<file path="src/rtl/sha256_msg_if.sv">
// Word stream from the message source into the SHA-256 message controller.
interface sha256_msg_if;
  logic [31:0] s_data;
  logic        s_valid;
  logic        s_last;
  logic [1:0]  s_bytes;
  logic        s_ready;

  modport master (output s_data, output s_valid, output s_last, output s_bytes, input s_ready);
  modport slave  (input s_data, input s_valid, input s_last, input s_bytes, output s_ready);
endinterface

</file>
<file path="src/rtl/sha256_msg_ctrl.sv">
// SHA-256 message controller: collects big-endian words into 512-bit blocks,
// applies padding/length, sequences an external transform and chains the result.
module sha256_msg_ctrl #(
  parameter int LOOP       = 1,
  parameter int TF_LATENCY = 68
) (
  input  logic           clk,
  input  logic           reset_n,
  sha256_msg_if.slave    s,
  output logic           tf_feedback,
  output logic [5:0]     tf_cnt,
  output logic [255:0]   tf_state,
  output logic [511:0]   tf_input,
  input  logic [255:0]   tf_hash,
  output logic [255:0]   digest,
  output logic           digest_valid,
  output logic           busy
);

  typedef enum logic [2:0] {IDLE = 3'd0, LOAD = 3'd1, PAD = 3'd2, RUN = 3'd3, NEXT = 3'd4} state_t;

  localparam logic [255:0] IV = {32'h6a09e667, 32'hbb67ae85, 32'h3c6ef372, 32'ha54ff53a,
                                 32'h510e527f, 32'h9b05688c, 32'h1f83d9ab, 32'h5be0cd19};

  // Keep the valid bytes of the last word and place the 0x80 marker right after them.
  function automatic logic [31:0] pad_word(input logic [31:0] d, input logic [1:0] nb);
    case (nb)
      2'd1:    pad_word = {d[31:24], 24'h800000};
      2'd2:    pad_word = {d[31:16], 16'h8000};
      2'd3:    pad_word = {d[31:8], 8'h80};
      default: pad_word = d;
    endcase
  endfunction

  function automatic logic [2:0] word_bytes(input logic last, input logic [1:0] nb);
    if (!last)           word_bytes = 3'd4;
    else if (nb == 2'd0) word_bytes = 3'd4;
    else                 word_bytes = {1'b0, nb};
  endfunction

  state_t              state_q, state_d;
  logic [15:0][31:0]   blk_q, blk_d;        // word 0 lives in blk_q[15]
  logic [3:0]          idx_q, idx_d;
  logic [60:0]         byte_cnt_q, byte_cnt_d;
  logic [255:0]        hstate_q, hstate_d;
  logic [255:0]        hash_q, hash_d;
  logic [255:0]        digest_q, digest_d;
  logic [15:0]         run_cnt_q, run_cnt_d;
  logic [5:0]          tf_cnt_q, tf_cnt_d;
  logic                fb_q, fb_d;
  logic                final_q, final_d;
  logic                pad2_q, pad2_d;
  logic                pad2_80_q, pad2_80_d;
  logic [3:0]          lastidx_q, lastidx_d;
  logic [1:0]          lastb_q, lastb_d;
  logic                dv_q, dv_d;
  logic                busy_q, busy_d;
  logic                s_ready_q, s_ready_d;
  logic                xfer_s;
  logic [63:0]         bitlen_s;
  logic [4:0]          pos80_s;

  // Next-state, datapath and output computation.
  always_comb begin
    state_d    = state_q;
    blk_d      = blk_q;
    idx_d      = idx_q;
    byte_cnt_d = byte_cnt_q;
    hstate_d   = hstate_q;
    hash_d     = hash_q;
    digest_d   = digest_q;
    run_cnt_d  = run_cnt_q;
    tf_cnt_d   = 6'd0;
    final_d    = final_q;
    pad2_d     = pad2_q;
    pad2_80_d  = pad2_80_q;
    lastidx_d  = lastidx_q;
    lastb_d    = lastb_q;
    dv_d       = dv_q;
    busy_d     = busy_q;
    xfer_s     = s.s_valid && s_ready_q;
    bitlen_s   = {byte_cnt_q, 3'b000};
    pos80_s    = {1'b0, lastidx_q} + ((lastb_q == 2'd0) ? 5'd1 : 5'd0);

    case (state_q)
      IDLE: begin
        if (xfer_s) begin
          blk_d[15]  = s.s_data;
          idx_d      = 4'd1;
          byte_cnt_d = 61'(word_bytes(s.s_last, s.s_bytes));
          hstate_d   = IV;
          dv_d       = 1'b0;
          busy_d     = 1'b1;
          pad2_d     = 1'b0;
          pad2_80_d  = 1'b0;
          lastidx_d  = 4'd0;
          lastb_d    = s.s_bytes;
          state_d    = s.s_last ? PAD : LOAD;
        end else begin
          state_d = IDLE;
        end
      end
      LOAD: begin
        if (xfer_s) begin
          blk_d[4'd15 - idx_q] = s.s_data;
          byte_cnt_d = byte_cnt_q + 61'(word_bytes(s.s_last, s.s_bytes));
          if (s.s_last) begin
            lastidx_d = idx_q;
            lastb_d   = s.s_bytes;
            state_d   = PAD;
          end else if (idx_q == 4'd15) begin
            idx_d     = 4'd0;
            final_d   = 1'b0;
            run_cnt_d = 16'd0;
            state_d   = RUN;
          end else begin
            idx_d = idx_q + 4'd1;
          end
        end else begin
          state_d = LOAD;
        end
      end
      PAD: begin
        if (pad2_q) begin
          // Length-only trailer block; carries the marker if the data block was full.
          blk_d     = '0;
          blk_d[15] = pad2_80_q ? 32'h8000_0000 : 32'h0000_0000;
          blk_d[1]  = bitlen_s[63:32];
          blk_d[0]  = bitlen_s[31:0];
          final_d   = 1'b1;
          pad2_d    = 1'b0;
        end else begin
          for (int w = 0; w < 16; w++) begin
            if (w == int'(lastidx_q)) begin
              blk_d[4'(15 - w)] = pad_word(blk_q[4'(15 - w)], lastb_q);
            end else if (w > int'(lastidx_q)) begin
              blk_d[4'(15 - w)] = (5'(w) == pos80_s) ? 32'h8000_0000 : 32'h0000_0000;
            end else begin
              blk_d[4'(15 - w)] = blk_q[4'(15 - w)];
            end
          end
          if (pos80_s <= 5'd13) begin
            blk_d[1]  = bitlen_s[63:32];
            blk_d[0]  = bitlen_s[31:0];
            final_d   = 1'b1;
          end else begin
            final_d   = 1'b0;
            pad2_d    = 1'b1;
            pad2_80_d = (pos80_s == 5'd16);
          end
        end
        run_cnt_d = 16'd0;
        state_d   = RUN;
      end
      RUN: begin
        if (run_cnt_q == 16'(TF_LATENCY - 1)) begin
          hash_d  = tf_hash;
          state_d = NEXT;
        end else begin
          run_cnt_d = run_cnt_q + 16'd1;
          tf_cnt_d  = (tf_cnt_q == 6'(LOOP - 1)) ? 6'd0 : tf_cnt_q + 6'd1;
        end
      end
      NEXT: begin
        if (final_q) begin
          digest_d = hash_q;
          dv_d     = 1'b1;
          busy_d   = 1'b0;
          state_d  = IDLE;
        end else begin
          hstate_d = hash_q;
          if (pad2_q) begin
            state_d = PAD;
          end else begin
            idx_d   = 4'd0;
            state_d = LOAD;
          end
        end
      end
      default: state_d = IDLE;
    endcase

    s_ready_d = (state_d == IDLE) || (state_d == LOAD);
    fb_d      = (tf_cnt_d != 6'd0);
  end

  // State and datapath registers.
  always_ff @(posedge clk or negedge reset_n) begin
    if (!reset_n) begin
      state_q    <= IDLE;
      blk_q      <= '0;
      idx_q      <= 4'd0;
      byte_cnt_q <= 61'd0;
      hstate_q   <= 256'd0;
      hash_q     <= 256'd0;
      digest_q   <= 256'd0;
      run_cnt_q  <= 16'd0;
      tf_cnt_q   <= 6'd0;
      fb_q       <= 1'b0;
      final_q    <= 1'b0;
      pad2_q     <= 1'b0;
      pad2_80_q  <= 1'b0;
      lastidx_q  <= 4'd0;
      lastb_q    <= 2'd0;
      dv_q       <= 1'b0;
      busy_q     <= 1'b0;
      s_ready_q  <= 1'b1;
    end else begin
      state_q    <= state_d;
      blk_q      <= blk_d;
      idx_q      <= idx_d;
      byte_cnt_q <= byte_cnt_d;
      hstate_q   <= hstate_d;
      hash_q     <= hash_d;
      digest_q   <= digest_d;
      run_cnt_q  <= run_cnt_d;
      tf_cnt_q   <= tf_cnt_d;
      fb_q       <= fb_d;
      final_q    <= final_d;
      pad2_q     <= pad2_d;
      pad2_80_q  <= pad2_80_d;
      lastidx_q  <= lastidx_d;
      lastb_q    <= lastb_d;
      dv_q       <= dv_d;
      busy_q     <= busy_d;
      s_ready_q  <= s_ready_d;
    end
  end

  assign s.s_ready    = s_ready_q;
  assign tf_feedback  = fb_q;
  assign tf_cnt       = tf_cnt_q;
  assign tf_state     = hstate_q;
  assign tf_input     = blk_q;
  assign digest       = digest_q;
  assign digest_valid = dv_q;
  assign busy         = busy_q;

endmodule

</file>
<file path="src/flat_wrapper.sv">
// flat-port wrapper written by rule: the top's interface ports become plain ports
module sha256_msg_ctrl_flat 
#(
  parameter int LOOP       = 1,
  parameter int TF_LATENCY = 68
)
  (clk, reset_n, tf_feedback, tf_cnt, tf_state, tf_input, tf_hash, digest, digest_valid, busy, s_s_data, s_s_valid, s_s_last, s_s_bytes, s_s_ready);
  sha256_msg_if s_i ();
  input  logic clk;
  input  logic reset_n;
  output logic tf_feedback;
  output logic [5:0] tf_cnt;
  output logic [255:0] tf_state;
  output logic [511:0] tf_input;
  input  logic [255:0] tf_hash;
  output logic [255:0] digest;
  output logic digest_valid;
  output logic busy;
  input wire logic [$bits(s_i.s_data)-1:0] s_s_data;
  input wire logic [$bits(s_i.s_valid)-1:0] s_s_valid;
  input wire logic [$bits(s_i.s_last)-1:0] s_s_last;
  input wire logic [$bits(s_i.s_bytes)-1:0] s_s_bytes;
  output wire logic [$bits(s_i.s_ready)-1:0] s_s_ready;
  assign s_i.s_data = s_s_data;
  assign s_i.s_valid = s_s_valid;
  assign s_i.s_last = s_s_last;
  assign s_i.s_bytes = s_s_bytes;
  assign s_s_ready = s_i.s_ready;
  sha256_msg_ctrl #(.LOOP(LOOP), .TF_LATENCY(TF_LATENCY)) u_core (.clk(clk), .reset_n(reset_n), .s(s_i), .tf_feedback(tf_feedback), .tf_cnt(tf_cnt), .tf_state(tf_state), .tf_input(tf_input), .tf_hash(tf_hash), .digest(digest), .digest_valid(digest_valid), .busy(busy));
endmodule
</file>
<file path="config.mk">
export PLATFORM = asap7
export DESIGN_NAME = sha256_msg_ctrl_flat
export DESIGN_NICKNAME = d
export VERILOG_FILES = /design/src/rtl/sha256_msg_if.sv /design/src/rtl/sha256_msg_ctrl.sv /design/src/flat_wrapper.sv
export SDC_FILE = /design/constraint.sdc
export NUM_CORES = 2
export LEC_CHECK = 0
export BUFFER_PORTS_ARGS = -buffer_cell BUFx4_ASAP7_75t_R
export CORE_MARGIN = 1
export CORE_UTILIZATION = 40
export CORNER = TC
export CTS_BUF_LIST = BUFx4_ASAP7_75t_R
export DETAILED_ROUTE_END_ITERATION = 10
export PLACE_DENSITY = 0.67
export SLEW_MARGIN = 20
export SYNTH_ARGS = -nofsm -noshare
export SYNTH_HDL_FRONTEND = slang
export SYNTH_SLANG_ARGS = --single-unit
</file>
<file path="constraint.sdc">
# times in ps, capacitances in fF
create_clock -name clk -period 1005 [get_ports clk]
set_input_delay 150.75 -clock clk [delete_from_list [all_inputs] [get_ports clk]]
set_output_delay 150.75 -clock clk [all_outputs]
set_load 1 [all_outputs]
</file>
==> impl_summary.log <==
INFO  metric result_of_the_run = finished clean
INFO  metric synth.avg_cell_area = 0.150 um2
INFO  metric timing.final.hold_violations = 0
INFO  metric synth-seq-cells = ~1.4k
INFO  metric cellLeakagePower = between 900 and 1000 nW
INFO  metric detailedPlace.worstSlack = 431 ps
INFO  metric die_height = roughly 50 um
INFO  metric worst_skew_pair.late_latency = 150 ps
INFO  metric synth_comb_area_leader = compound AO/OA/AOI/OAI gates
INFO  metric avgRoutedWirePerCell = 3.44 um
INFO  metric overall_die_area = around 2500 um2
INFO  metric worst-path-buf-inv = 4
INFO  metric synth_top_area_frac = 0.558
INFO  metric grt_util_m4 = 0.0731
INFO  metric drv_slew = 0
INFO  metric via_count = 76.2k
INFO  metric placement_rows = 179
INFO  metric dp_hpwl = 23500 um
INFO  metric routed-wl-m3 = between 15000 and 20000 um
INFO  metric yosys_most_used_dff = DFFASRHQNx1_ASAP7_75t_R
INFO  metric rsz0062_at_grt = no
INFO  metric critical_path.slowest_cell = DFFASRHQNx1_ASAP7_75t_R
INFO  metric finalClockSkew = approximately 18 ps
INFO  metric critical_path_class = register to register
INFO  metric layout-drive-gt1-share = 0.278
INFO  metric cts_resized = 0
INFO  metric startpoint_type = register
INFO  metric timing.critical_path.required = ~1100 ps
INFO  metric first_iter_violations = roughly 2.5k
INFO  metric grt_resource_usage_total = 0.146
INFO  metric num_ports = 1328
INFO  metric clkTransAtPathRegs = between 20 and 25 ps
INFO  metric placeableCoreArea = 2340 um2
INFO  metric yosys.area.top_type = DFFASRHQNx1_ASAP7_75t_R
INFO  metric total_nets_final = 9136
INFO  metric wl_m4 = 5670 um
INFO  metric min_period = 606 ps
INFO  metric finalSetupViolCount = 0
INFO  metric initial_utilization = 0.401
INFO  metric global_route.peak_usage_layer = M2
INFO  metric cap_violations = 0
INFO  metric finish.instance_area = 1170 um2
INFO  metric worst-path-max-fanout = between 90 and 100
INFO  metric cp-end-kind = register
INFO  metric num_antenna_cells = 0
INFO  metric grt_pass1_vias = 63.0k
INFO  metric synth_common_cells = 1383 x DFFASRHQNx1_ASAP7_75t_R, 1120 x INVx1_ASAP7_75t_R, 494 x OA21x2_ASAP7_75t_R, 444 x BUFx2_ASAP7_75t_R, 403 x AO21x1_ASAP7_75t_R
INFO  metric ir_drop = between 1.5 and 2 mV
INFO  metric syn-instance-count = 6274
INFO  metric setup_tns = 0 ps
INFO  metric critical_path.top_delay_family = buffers and inverters
INFO  metric gr-total-overflow = 0
INFO  metric post-synth-top-count-cell = DFFASRHQNx1_ASAP7_75t_R
INFO  metric finalWeightedCongestion = about 0.63
INFO  metric detailedRoute.firstPassIterationCount = 6
INFO  metric yosysWarningCount = 1
INFO  metric m3_usage = 0.292
INFO  metric post_dp_cell_area = 1120 um2
INFO  metric synth_sequential_area_ratio = 0.558
INFO  metric asyncSetResetFlopFracSynth = 1.00
INFO  metric compound_cell_area_share_of_the_yosys_netlist = 0.186
INFO  metric clock_tree.buffer_depth = 3
INFO  metric pin_count_of_the_biggest_net_entering_global_routing = between 150 and 200
INFO  metric finalWorstSetupSlack = 399 ps
INFO  metric via_per_inst = a little over 8
INFO  metric drt-m2-wl = ~9600 um
INFO  metric synthAdderAreaFrac = 0.000357
INFO  metric critPathMaxStageDelay = 117 ps
INFO  metric timing.final.crit_share = 0.603
INFO  metric crit_path_cell_trace = INVx2 > AND4x1 > BUFx6f > BUFx6f > BUFx24 > AND4x1 > AO21x1
INFO  metric max_slew_headroom_at_the_worst_pin = 0.141
INFO  metric leading_post_synthesis_cells_by_cell_area = DFFASRHQNx1_ASAP7_75t_R 56%, OA21x2_ASAP7_75t_R 5.4%, INVx1_ASAP7_75t_R 5.2%
INFO  metric number_of_clock_sinks = around 1.4k
INFO  metric area.growth.synth_to_final = 24.7%
INFO  metric worst_slew_pin_slew = about 270 ps
INFO  metric fmax = 1650 MHz
INFO  metric synth_simple_gate_area_frac = 0.163
INFO  metric die_boundary_width = 50.5 um
INFO  metric wirelength = 32500 um
INFO  metric timing.critical_path.arrival = 731 ps
INFO  metric design_power_total = just over 5 mW
INFO  metric synth_xor_xnor_area_share = 0.00171
INFO  metric syn_area = roughly 940 um2
INFO  metric cts_root_buf = BUFx4_ASAP7_75t_R
INFO  metric hp-class = primary input to register
INFO  metric post_synth_num_cell_types = 47
INFO  metric htree_levels = 4
INFO  metric groute.layer.m2.usage = 0.314
INFO  metric cts_inserted_buffers = ~240
INFO  metric post-route-drc-count = 0
INFO  metric io_buffers = 1327
INFO  metric pwr_density_cell = ~4300 nW/um2
INFO  metric ant_nets = 0
INFO  metric cts_tree = done
INFO  metric worst_hold_slack = 28.1 ps
INFO  metric wire_length_of_the_first_global_routing_pass = about 44000 um
## stage by stage
step | std cells | util
global placement | 9010 | 0.478
detailed placement | 9010 | 0.478
global route | 9450 | 0.500
CTS | 9412 | 0.495
finish | 9450 | 0.500
floorplan | 7656 | -
## registers in the layout, summed over array words and instances, names as in the netlist, 3 cells and up
signal             flops
u_core.byte_cnt_q     61
u_core.run_cnt_q      16
u_core.tf_input      512
u_core.hash_q        256
u_core.tf_cnt          6
u_core.state_q         3
u_core.digest        256
u_core.lastidx_q       4
u_core.tf_state      256
u_core.idx_q           4
## where the power goes
group          internal [mW]  leakage [nW]  switching (mW)  total, mW
clock network          0.623          45.4           0.626       1.25
logic                  0.947           688            1.02       1.96
registers               1.63           217           0.224       1.86
total                   3.20           950            1.87       5.07
## worst paths after layout
| check | cells past startpoint | to | start | slack (ps) |
|---|---|---|---|---|
| max | 7 | u_core.tf_input[65]$_DFFE_PN0P_ | u_core.state_q[0]$_DFF_PN0_ | 399 |
| max reg2reg | 7 | u_core.tf_input[65]$_DFFE_PN0P_ | u_core.state_q[0]$_DFF_PN0_ | 399 |
| max in group asynchronous | 8 | u_core.tf_state[253]$_DFFE_PN0P_ | reset_n | 546 |
| min | 2 | u_core.hash_q[171]$_DFFE_PN0P_ | tf_hash[171] | 28 |
| min in group asynchronous | 3 | u_core.tf_state[59]$_DFFE_PN0P_ | reset_n | 33 |
| min reg2reg | 1 | u_core.tf_state[162]$_DFFE_PN0P_ | u_core.tf_state[162]$_DFFE_PN0P_ | 56 |
## kinds of logic after synthesis
group / after synthesis
and+or+nand+nor: 1653
AOI/OAI and AO/OA: 1621
buffers and inverters: 1604
DFF: 1383
xor gates and xnor gates: 10
adders and majority gates: 2
other: 1
## cell usage in the layout, fill, tap and decap left out, types with 177 or more instances in the layout
master                      n
DFFASRHQNx1_ASAP7_75t_R  1383
OR3x1_ASAP7_75t_R         192
NAND2x1_ASAP7_75t_R       346
AO32x1_ASAP7_75t_R        233
OR4x1_ASAP7_75t_R         180
AND3x1_ASAP7_75t_R        313
OA21x2_ASAP7_75t_R        494
AO21x1_ASAP7_75t_R        403
OAI21x1_ASAP7_75t_R       177
NOR2x1_ASAP7_75t_R        344
AOI21x1_ASAP7_75t_R       217
TIEHIx1_ASAP7_75t_R      1383
BUFx4_ASAP7_75t_R        1671
INVx1_ASAP7_75t_R        1119
## layer usage
metal	share of wire	vias to the layer above
M7	0	-
M3	0.47	7865
M6	0.00074	2
M2	0.30	42299
M1	-	24588
M4	0.17	1460
M5	0.056	21
## final cells by class
type,instances,area [um2]
inverter,1122,49.1
multi-input combinational,3286,330
fill,11733,1170
tie,1383,60.5
sequential,1383,524
clock buffer,345,35.2
tap,448,13.1
clock inverter,56,4.67
timing repair buffer,1427,154
## repair_timing
| item | CTS | global route |
|---|---|---|
| setup buffers | 0 | 0 |
| hold endpoints to repair | 36 | 7 |
| hold buffers | 1 | 1 |
Note: power is estimated with default switching activity, not from simulation.
